## src/rtl/riscv_mem_pkg.sv

```systemverilog
// Shared definitions for the unified-memory arbiter: response-owner encoding,
// default starvation limit and the SRAM control values used when idle.
package riscv_mem_pkg;

  typedef enum logic [1:0] {
    OWN_NONE = 2'd0,
    OWN_I    = 2'd1,
    OWN_D    = 2'd2
  } own_t;

  localparam int MAX_WAIT_DEFAULT = 4;

  localparam logic        MEM_CSN_IDLE = 1'b1;
  localparam logic        MEM_WEN_IDLE = 1'b1;
  localparam logic [31:0] MEM_DI_IDLE  = 32'h0;
  localparam logic [3:0]  MEM_BE_IDLE  = 4'b0000;

endpackage

```

## src/rtl/arb_wait_counter.sv

```systemverilog
// 4-bit saturating counter tracking consecutive denied fetch cycles.
module arb_wait_counter (
  input  logic       clk,
  input  logic       rst,
  input  logic       inc,
  input  logic       clr,
  input  logic       sat,
  output logic [3:0] count
);

  // Clear has priority over increment; sat freezes the count at the limit.
  always_ff @(posedge clk) begin
    if (rst) begin
      count <= 4'd0;
    end else if (clr) begin
      count <= 4'd0;
    end else if (inc && !sat) begin
      count <= count + 4'd1;
    end
  end

endmodule

```

## src/rtl/unified_mem_arbiter.sv

```systemverilog
// Shares one single-port SRAM between the core fetch and data ports: data has
// priority, a starvation counter forces a fetch grant after MAX_WAIT denials.
module unified_mem_arbiter
  import riscv_mem_pkg::*;
#(
  parameter int AWIDTH   = 12,
  parameter int MAX_WAIT = MAX_WAIT_DEFAULT
) (
  input  logic              CLK,
  input  logic              RST,
  input  logic              I_REQ,
  input  logic [31:0]       I_ADDR,
  output logic              I_GNT,
  output logic              I_RVALID,
  output logic [31:0]       I_RDATA,
  input  logic              D_REQ,
  input  logic              D_WE,
  input  logic [31:0]       D_ADDR,
  input  logic [31:0]       D_WDATA,
  input  logic [3:0]        D_BE,
  output logic              D_GNT,
  output logic              D_RVALID,
  output logic [31:0]       D_RDATA,
  output logic              MEM_CSN,
  output logic              MEM_WEN,
  output logic [AWIDTH-1:0] MEM_ADDR,
  output logic [31:0]       MEM_DI,
  output logic [3:0]        MEM_BE,
  input  logic [31:0]       MEM_DOUT
);

  logic [3:0] wait_cnt;
  logic       at_limit;
  logic       grant_i;
  logic       grant_d;
  own_t       rsp_own;

  assign at_limit = (wait_cnt == 4'(MAX_WAIT));

  // Data wins contention unless the fetch side has been starved to the limit.
  always_comb begin
    grant_i = 1'b0;
    grant_d = 1'b0;
    if (!RST) begin
      if (I_REQ && (!D_REQ || at_limit)) begin
        grant_i = 1'b1;
      end else if (D_REQ) begin
        grant_d = 1'b1;
      end
    end
  end

  arb_wait_counter u_wait_counter (
    .clk   (CLK),
    .rst   (RST),
    .inc   (I_REQ && !grant_i),
    .clr   (grant_i || !I_REQ),
    .sat   (at_limit),
    .count (wait_cnt)
  );

  always_comb begin
    MEM_CSN  = MEM_CSN_IDLE;
    MEM_WEN  = MEM_WEN_IDLE;
    MEM_ADDR = '0;
    MEM_DI   = MEM_DI_IDLE;
    MEM_BE   = MEM_BE_IDLE;
    if (grant_i) begin
      MEM_CSN  = 1'b0;
      MEM_ADDR = I_ADDR[AWIDTH+1:2];
    end else if (grant_d) begin
      MEM_CSN  = 1'b0;
      MEM_ADDR = D_ADDR[AWIDTH+1:2];
      if (D_WE) begin
        MEM_WEN = 1'b0;
        MEM_DI  = D_WDATA;
        MEM_BE  = D_BE;
      end
    end
  end

  // The SRAM answers one cycle later, so remember who the read belongs to.
  always_ff @(posedge CLK) begin
    if (RST) begin
      rsp_own <= OWN_NONE;
    end else if (grant_i) begin
      rsp_own <= OWN_I;
    end else if (grant_d && !D_WE) begin
      rsp_own <= OWN_D;
    end else begin
      rsp_own <= OWN_NONE;
    end
  end

  assign I_GNT    = grant_i;
  assign D_GNT    = grant_d;
  assign I_RVALID = (rsp_own == OWN_I) && !RST;
  assign D_RVALID = (rsp_own == OWN_D) && !RST;
  assign I_RDATA  = MEM_DOUT;
  assign D_RDATA  = MEM_DOUT;

  // Byte-offset and out-of-range address bits are deliberately ignored.
  logic unused_addr_bits;
  assign unused_addr_bits = ^{I_ADDR[31:AWIDTH+2], I_ADDR[1:0],
                              D_ADDR[31:AWIDTH+2], D_ADDR[1:0]};

endmodule

```

## config.mk

```make
export PLATFORM = asap7
export DESIGN_NAME = unified_mem_arbiter
export DESIGN_NICKNAME = d
export VERILOG_FILES = /design/src/rtl/riscv_mem_pkg.sv /design/src/rtl/arb_wait_counter.sv /design/src/rtl/unified_mem_arbiter.sv
export SDC_FILE = /design/constraint.sdc
export NUM_CORES = 1
export LEC_CHECK = 0
export BUFFER_PORTS_ARGS = -buffer_cell BUFx2_ASAP7_75t_R
export CELL_PAD_IN_SITES_DETAIL_PLACEMENT = 1
export CELL_PAD_IN_SITES_GLOBAL_PLACEMENT = 2
export CORE_UTILIZATION = 13
export CORNER = BC
export DETAILED_ROUTE_END_ITERATION = 8
export PLACE_DENSITY_LB_ADDON = 0.1
export REMOVE_ABC_BUFFERS = 1
export SLEW_MARGIN = 20
export SYNTH_ARGS = -nofsm -noshare
export SYNTH_HDL_FRONTEND = slang
export SYNTH_HIERARCHICAL = 1
export SYNTH_MINIMUM_KEEP_SIZE = 0
export SYNTH_SLANG_ARGS = --single-unit
```

## constraint.sdc

```tcl
# times in ps, capacitances in fF
create_clock -name CLK -period 470 [get_ports CLK]
set_input_delay 23.5 -clock CLK [delete_from_list [all_inputs] [get_ports CLK]]
set_output_delay 23.5 -clock CLK [all_outputs]
set_load 1 [all_outputs]
```

==> results by group, run 1 <==
Die
  – Placeable Area: 144 sq um
  – Width of the die: 14.2 um
  – Die Y: 14.2 um
  – Die Footprint: 201 sq um
  – # rows: 44
  – Initial cell density of the core: 0.134
  – Boundary Pins: 255

STA
  – Min setup slack post-route: 156 ps
  – Actual transition at the worst max-transition pin: 107 ps
  – Max Clock Skew: 0.526 ps
  – Count of final setup violators: 0
  – Highest attainable clock frequency: 3.18 GHz
  – Setup repair after global routing missed its margin: no
  – Max-Slew Margin vs Limit: 0.664
  – Final Hold Fails: 0
  – Total count of max-transition violations in the final report: 0
  – Setup total negative slack: 0 ps
  – Crit share post-route: 0.668
  – Time the final worst path needs with I/O delays and setup: 314 ps

Critical path
  – Cell with the largest stage delay on the worst path: OR5x1
  – Critical Path RT: 447 ps
  – Longest individual stage delay on the worst path: 65 ps
  – Maximum fanout encountered on the critical timing path: 37
  – Crit-path most repeated cell: INVx1
  – CP Data Arrival Time: 291 ps
  – Kind of end point of the critical path: output pin
  – Path type of the worst setup path: reg2out
  – Startpoint type of the worst setup path: register
  – Cell chain of the critical path: INVx1 -> INVx1 -> OR5x1 -> AND3x1 -> BUFx3 -> AND2x2 -> BUFx2

Logic synthesis
  – Cell area after technology mapping: 19.3 sq um
  – Top post-synthesis cells by area: BUFx2, AND2x4, AND3x1
  – Distinct cell type count of the synthesized netlist: 18
  – Top-area cell type share of the netlist area: 0.260
  – Synthesized area per cell: 0.101 sq um
  – Number of flip-flops and latches in the synthesized netlist: 6
  – Seq/Total Area, Yosys: 0.0905
  – Warnings from Yosys: 33
  – Cell taking the most area after synthesis: BUFx2
  – Instance count of the mapped netlist: 192

Drt
  – Violation count after the first detailed-routing iteration: 34
  – Wire length per cell: 3.39 um
  – Vias per cell: 5.38
  – Detailed-route via count: 1770
  – Final WL: 1110 um
  – Post-detailed-route count of antenna-violating nets: 0
  – TritonRoute pass-1 iters: 3
  – Number of remaining DRC errors: 0

Final layout
  – Most common library cell in the layout ignoring fill and taps: BUFx2
  – Filler cell count: 728
  – Final Instance Area: 24.9 sq um
  – Most frequent cells in the layout: BUFx2, AND3x1, AND2x4, INVx1, OA21x2
  – Area Overhead vs Synth: 29.0%
  – Inserted Diodes: 0
  – Final net count: 380
  – Share of post-route cells with drive strength above 1: 0.743

CTS
  – Clock tree sinks: 6
  – Hold buffers post-CTS: 0
  – Gates resized, CTS repair: 0
  – Clock insertion delay at the later pin of the skew report: 34 ps
  – Buffers inserted during post-CTS setup optimization: 0
  – # H-tree levels: 1
  – Clock Tree Buf Depth: 2
  – Clock-pin slew of the registers on the worst-case setup and hold paths: 8 ps
  – TritonCTS clock tree: built
  – TritonCTS buffer count: 3
  – Clock root buffer: BUFx4

Global route
  – Via count of the first global-routing pass: 1774
  – First-pass GRT wire length: 1430 um
  – Peak-usage layer in the global routing report: M4
  – GRT M2 Usage: 0.0906
  – GR Util M4: 0.0940
  – Pin count of the biggest net entering global routing: 38
  – M3 track demand over resource: 0.0635
  – GRT Total Usage: 0.0644
  – Global route overflow: 0

Placed design
  – Final GP Congestion: 0.575
  – Buffers on Ports: 118
  – Worst setup slack after placement: 196 ps
  – Post-detail-place hpwl: 1010 um
  – Placed instance area: 24.6 sq um

Power
  – Peak supply drop: 0.000367 V
  – Power density normalized to cell area: 3390 nW/um^2
  – P_leak: 17.6 nW

Worst hold path
  – Worst hold-check path type: in2reg

Run
  – Number of max-cap violations: 0

Outcome
  – Status: finished, final reports clean
==> cell families (layout without fill, tap and decap cells) <==
group,Yosys count,after routing,synth area share
buffers and inverters,89,138,0.348
AND/OR/NAND/NOR,78,78,0.447
AO/OA/AOI/OAI,17,17,0.0965
flip-flops,6,6,0.0905
XOR/XNOR,2,2,0.0181
==> final timing paths <==
path	startpoint	end	slack, ps	cells after the start
min	D_WE	rsp_own[1]	5	3
max reg2reg	u_wait_counter/count[0]	u_wait_counter/count[3]	249	9
max	u_wait_counter/count[2]	MEM_BE[3]	156	7
min reg2reg	u_wait_counter/count[2]	u_wait_counter/count[2]	49	2
==> synth_stat cells <==
library cell and number:
AND2x2 10, AND2x4 30, AND3x1 32, AO21x1 2, AO31x2 1, BUFx12f 3, BUFx2 69, BUFx6f 1
DFFHQNx1 6, INVx1 12, INVx2 4, NOR2x1 2, OA21x2 12, OAI21x1 2, OR3x1 1, OR4x1 1
OR5x1 2, XNOR2x1 2
==> cell type report <==
class                           count  area [sq um]  share of cell area
Timing Repair Buffer              119          8.69               0.349
Clock buffer                        3         0.306              0.0123
Tap cell                           88          2.57               0.103
Inverter                           16         0.758              0.0304
Multi-Input combinational cell     97          10.9               0.436
Sequential cell                     6          1.75              0.0702
==> through the flow <==
step / power (mW) / instances / utilization / hold slack [ps]
finish: 0.0844 / 329 / 0.173 / 4.84
global route: 0.0880 / 329 / 0.173 / 6.15
CTS: 0.0854 / 329 / 0.173 / 4.82
detailed placement: 0.0633 / 326 / 0.171 / 40.6
global placement: 0.0635 / 326 / 0.171 / 40.6
floorplan: 0.0404 / 119 / - / 23.0
==> critical path, delay by kind of cell (launching register included) <==
| kind | cells | cell delay [ps] |
|---|---|---|
| and+or+nand+nor | 3 | 120 |
| buffers and inverters | 4 | 75 |
| DFF | 1 | 43 |
==> power by group <==
part / leakage (nW) / switching [mW] / internal (mW) / total (mW)
registers: 0.984 / 0.000335 / 0.0199 / 0.0202
clock network: 0.228 / 0.00712 / 0.0151 / 0.0223
logic: 16.4 / 0.0166 / 0.0254 / 0.0420
==> registers in the layout, indices dropped and copies added (netlist names) <==
signal and cells:
rsp_own 2, u_wait_counter/count 4
==> metal layers <==
metal / share of wire / routed length [um]
M4: 0.30 / 331
M7: 0 / 0
M3: 0.21 / 238
M5: 0.17 / 194
M2: 0.26 / 286
M6: 0.056 / 62
Power figures use the tool's default switching activity.
==> run 2: changes to the inputs <==
Settings changed: CORE_UTILIZATION 13 to 12.
Clock period 470 ps to 307 ps, I/O delays scaled along.
==> run 2 against run 1 <==
Net effect:
- cell count grew 2.1%
- worst setup slack lost 110 ps
- wire length shrank 5.2%
- non-clock buffer count grew 3
==> results by group, run 2 (synthesis results as in run 1) <==
STA
  – Actual transition at the worst max-transition pin: 105 ps
  – Total count of max-transition violations in the final report: 0
  – Count of final setup violators: 0
  – Setup total negative slack: 0 ps
  – Setup repair after global routing missed its margin: no
  – Crit share post-route: 0.863
  – Min setup slack post-route: 42.0 ps
  – Final Hold Fails: 0
  – Max-Slew Margin vs Limit: 0.672
  – Highest attainable clock frequency: 3.77 GHz
  – Hold slack final: 9.71 ps
  – Max Clock Skew: 0.554 ps
  – Time the final worst path needs with I/O delays and setup: 265 ps

CTS
  – Clock root buffer: BUFx4
  – Clock tree sinks: 6
  – Clock Tree Buf Depth: 2
  – Clock-pin slew of the registers on the worst-case setup and hold paths: 8 ps
  – # H-tree levels: 1
  – Clock insertion delay at the later pin of the skew report: 34 ps
  – TritonCTS buffer count: 3
  – Gates resized, CTS repair: 0
  – TritonCTS clock tree: built

Drt
  – Final WL: 1060 um
  – Number of remaining DRC errors: 0
  – Vias per cell: 5.49
  – Violation count after the first detailed-routing iteration: 33
  – TritonRoute pass-1 iters: 2
  – Post-detailed-route count of antenna-violating nets: 0
  – Wire length per cell: 3.14 um
  – Detailed-route via count: 1846

Worst hold path
  – Worst Hold Launch: I_REQ
  – Worst hold-check path type: in2reg

Placed design
  – Final GP Congestion: 0.562
  – Placed instance area: 24.9 sq um
  – Cell count after placement: 332
  – Worst setup slack after placement: 80.0 ps
  – Post-detail-place hpwl: 935 um
  – Buffers on Ports: 118

Global route
  – Via count of the first global-routing pass: 1755
  – M3 track demand over resource: 0.0544
  – Global route overflow: 0
  – GR Util M4: 0.0785
  – Peak-usage layer in the global routing report: M2
  – First-pass GRT wire length: 1340 um
  – GRT Total Usage: 0.0546
  – Pin count of the biggest net entering global routing: 38
  – GRT M2 Usage: 0.0845

Critical path
  – Critical Path RT: 292 ps
  – Crit-path most repeated cell: INVx1
  – Worst path bufs/invs: 4
  – CP Data Arrival Time: 250 ps
  – Longest individual stage delay on the worst path: 43 ps
  – Worst setup startpoint: u_wait_counter/count[2]
  – Cell with the largest stage delay on the worst path: DFFHQNx1
  – R2R Path Start: u_wait_counter/count[0]
  – Startpoint type of the worst setup path: register
  – Cell chain of the critical path: INVx1 -> INVx1 -> OR5x1 -> AND3x1 -> BUFx3 -> AND2x4 -> BUFx2
  – Gate family responsible for the most delay along the worst path: simple AND/OR/NAND/NOR gates
  – Maximum fanout encountered on the critical timing path: 37
  – Kind of end point of the critical path: output pin
  – Path type of the worst setup path: reg2out

Power
  – Peak supply drop: 0.00165 V
  – Total power consumption of the routed design: 0.130 mW
  – P_leak: 17.9 nW
  – Power density normalized to cell area: 5130 nW/um^2

Final layout
  – Final net count: 383
  – Final cell utilization of the core: 0.161
  – Area Overhead vs Synth: 30.8%
  – Biggest regs: u_wait_counter/count x4, rsp_own x2
  – Most frequent cells in the layout: BUFx2, AND3x1, AND2x4, INVx1, OA21x2
  – Most flop-heavy register: u_wait_counter/count
  – Inserted Diodes: 0
  – Final Instance Area: 25.3 sq um
  – Most common library cell in the layout ignoring fill and taps: BUFx2
  – Share of post-route cells with drive strength above 1: 0.746
  – Largest register FFs: 4
  – Layout Cells excl Fill: 336
  – Filler cell count: 785

Die
  – Die Y: 14.7 um
  – Width of the die: 14.7 um
  – Placeable Area: 157 sq um
  – Boundary Pins: 255
  – Initial cell density of the core: 0.123
  – # rows: 46
  – Die Footprint: 216 sq um

Outcome
  – Status: finished, final reports clean

Run
  – Number of max-cap violations: 0
## run 2: cell count changes in the layout (fill, tap and decap cells not counted), sizes merged
cell	change
BUF	+3
## run 2: path summary, 6_finish.rpt
| kind | cells past startpoint | end | slack [ps] |
|---|---|---|---|
| max reg2reg | 9 | u_wait_counter/count[3] | 83 |
| min | 2 | rsp_own[0] | 10 |
| min reg2reg | 2 | u_wait_counter/count[2] | 49 |
| max | 7 | MEM_DI[21] | 42 |
## run 2: timing repair
item,CTS,global route
setup endpoints to repair,0,0
hold buffers,1,0
endpoints found under the hold margin,1,0
setup buffers,0,0
## run 2: cell type report
cell class | count | area (sq um) | share of cell area
multi-input cells | 97 | 10.9 | 0.429
flip-flops and latches | 6 | 1.75 | 0.0692
inverters | 16 | 0.758 | 0.0300
repair buffers | 122 | 8.94 | 0.353
well taps | 92 | 2.68 | 0.106
clock buffers | 3 | 0.306 | 0.0121
## run 2: power by group
group / leakage [nW] / total (mW) / switching (mW) / internal, mW
Combinational: 16.7 / 0.0649 / 0.0256 / 0.0393
Clock: 0.228 / 0.0341 / 0.0109 / 0.0232
Sequential: 0.984 / 0.0309 / 0.000511 / 0.0304
Total: 17.9 / 0.130 / 0.0370 / 0.0928
## run 2: per-layer routing
layer  up-vias  wire length [um]
M1         647                 -
M2         806               301
M3         185               230
M4         156               281
M5          44               159
M6           8                83
M7           -                 0
==> run 3: changes to the inputs <==
Settings changed: CORE_UTILIZATION 12 to 11, MAX_ROUTING_LAYER set to M5, SLEW_MARGIN 20 to unset.
Clock period 307 ps to 240 ps, I/O delays scaled along.
==> run 3 against run 2 <==
Net effect:
- combinational power rose by 31%
- first-iteration DRC count rose by 73%
- critical path type unchanged
- cell area is 3.1% higher
- cell count is 3.0% higher
- wire length increased by 8.6%
- register-to-register slack lost 41 ps
- total power rose by 30%
- global-route usage is 1.9 points higher
- sequential power rose by 28%
- sequential share of layout area down 0.21 points
- sequential cell count did not move
==> results by group, run 3 (synthesis results as in run 1) <==
Outcome
  – Status: finished, final reports clean

Drt
  – Detailed-route via count: 1870
  – Vias per cell: 5.40
  – Final WL: 1150 um
  – TritonRoute pass-1 iters: 2
  – Violation count after the first detailed-routing iteration: 57
  – M2 routed wirelength after detailed routing: 303 um
  – DR WL M3: 300 um
  – M4 Routed Length: 365 um
  – Post-detailed-route count of antenna-violating nets: 0
  – Number of remaining DRC errors: 0
  – Wire length per cell: 3.32 um

STA
  – Max Clock Skew: 0.653 ps
  – Actual transition at the worst max-transition pin: 64.9 ps
  – Max-Slew Margin vs Limit: 0.797
  – Setup repair after global routing missed its margin: no
  – Crit share post-route: 0.988
  – Final Hold Fails: 0
  – Count of final setup violators: 0
  – Total count of max-transition violations in the final report: 0
  – Time the final worst path needs with I/O delays and setup: 237 ps
  – Setup total negative slack: 0 ps
  – Min setup slack post-route: 2.77 ps
  – Hold slack final: 4.49 ps
  – Highest attainable clock frequency: 4.22 GHz

Die
  – Boundary Pins: 255
  – Die Footprint: 233 sq um
  – Placeable Area: 171 sq um
  – # rows: 48
  – Die Y: 15.3 um
  – Width of the die: 15.3 um
  – Initial cell density of the core: 0.113

Global route
  – Via count of the first global-routing pass: 1784
  – First-pass GRT wire length: 1460 um
  – Global route overflow: 0
  – Pin count of the biggest net entering global routing: 38
  – GRT Total Usage: 0.0732

Final layout
  – Biggest regs: u_wait_counter/count x4, rsp_own x2
  – Filler cell count: 824
  – Largest register FFs: 4
  – Most common library cell in the layout ignoring fill and taps: BUFx2
  – Most flop-heavy register: u_wait_counter/count
  – Inserted Diodes: 0
  – Most frequent cells in the layout: BUFx2, AND3x1, AND2x4, OA21x2
  – Multi-input logic area: 10.9 sq um
  – Final Instance Area: 26.1 sq um
  – Layout Cells excl Fill: 346
  – Final cell utilization of the core: 0.152
  – Share of post-route cells with drive strength above 1: 0.760
  – Final net count: 389
  – Area Overhead vs Synth: 34.9%
  – Combined flip-flop and latch cell area: 1.75 sq um

CTS
  – Clock insertion delay at the later pin of the skew report: 34 ps
  – Clock root buffer: BUFx4
  – TritonCTS clock tree: built
  – Clock Tree Buf Depth: 2
  – TritonCTS buffer count: 3
  – Clock-pin slew of the registers on the worst-case setup and hold paths: 9 ps
  – Clock tree sinks: 6
  – # H-tree levels: 1

Run
  – Number of max-cap violations: 0

Worst hold path
  – Worst hold-check path type: in2reg

Placed design
  – Placed instance area: 25.4 sq um
  – Worst setup slack after placement: 36.2 ps
  – Final GP Congestion: 0.648
  – Cell count after placement: 339
  – Post-detail-place hpwl: 1040 um
  – Buffers on Ports: 118

Critical path
  – Maximum fanout encountered on the critical timing path: 37
  – Path type of the worst setup path: reg2out
  – Startpoint type of the worst setup path: register
  – Kind of end point of the critical path: output pin
  – Critical Path RT: 228 ps
  – CP Data Arrival Time: 225 ps

Power
  – Peak supply drop: 0.00108 V
  – Power density normalized to cell area: 6480 nW/um^2
  – P_leak: 18.7 nW
  – Total power consumption of the routed design: 0.169 mW
run 3: area by class of cell:
class,instances,share of cell area
repair buffers,128,0.367
inverters,16,0.0302
well taps,96,0.107
flip-flops and latches,6,0.0671
clock buffers,3,0.0117
multi-input cells,97,0.416
run 3: critical path, stage by stage (launching register included):
cell      delay (ps)
DFFHQNx1          41
INVx2             10
INVx1              8
OR5x1             36
AND3x1            17
BUFx10            21
AND2x2            26
BUFx2             14
run 3: power by group:
group / switching [mW] / leakage [nW] / internal [mW]
Combinational: 0.0330 / 17.5 / 0.0519
Sequential: 0.000567 / 0.984 / 0.0388
Clock: 0.0150 / 0.228 / 0.0297
run 3: path summary, 6_finish.rpt:
check                                              from                      end  slack, ps  cells past startpoint
worst min-delay path                               D_WE               rsp_own[1]          4                      4
worst max-delay path            u_wait_counter/count[2]                MEM_DI[0]          3                      7
worst min register to register  u_wait_counter/count[3]  u_wait_counter/count[3]         55                      3
worst max register to register  u_wait_counter/count[0]  u_wait_counter/count[3]         42                      9
run 3: what timing repair did:
action                                  in CTS  in global routing
endpoints found under the setup margin      10                 36
resized for setup                            1                  3
cloned                                       0                  0
endpoints found under the hold margin        1                  0
hold buffers                                 1                  0
pin swaps                                    0                  1
setup buffers                                1                  2
run 3: metal layers:
metal | share of wire | global-route usage | vias up
M1 | - | - | 659
M2 | 0.26 | 0.0823 | 789
M3 | 0.26 | 0.0654 | 226
M4 | 0.32 | 0.103 | 196
M5 | 0.16 | 0.0424 | 0
M6 | 0 | - | 0
M7 | 0 | - | -
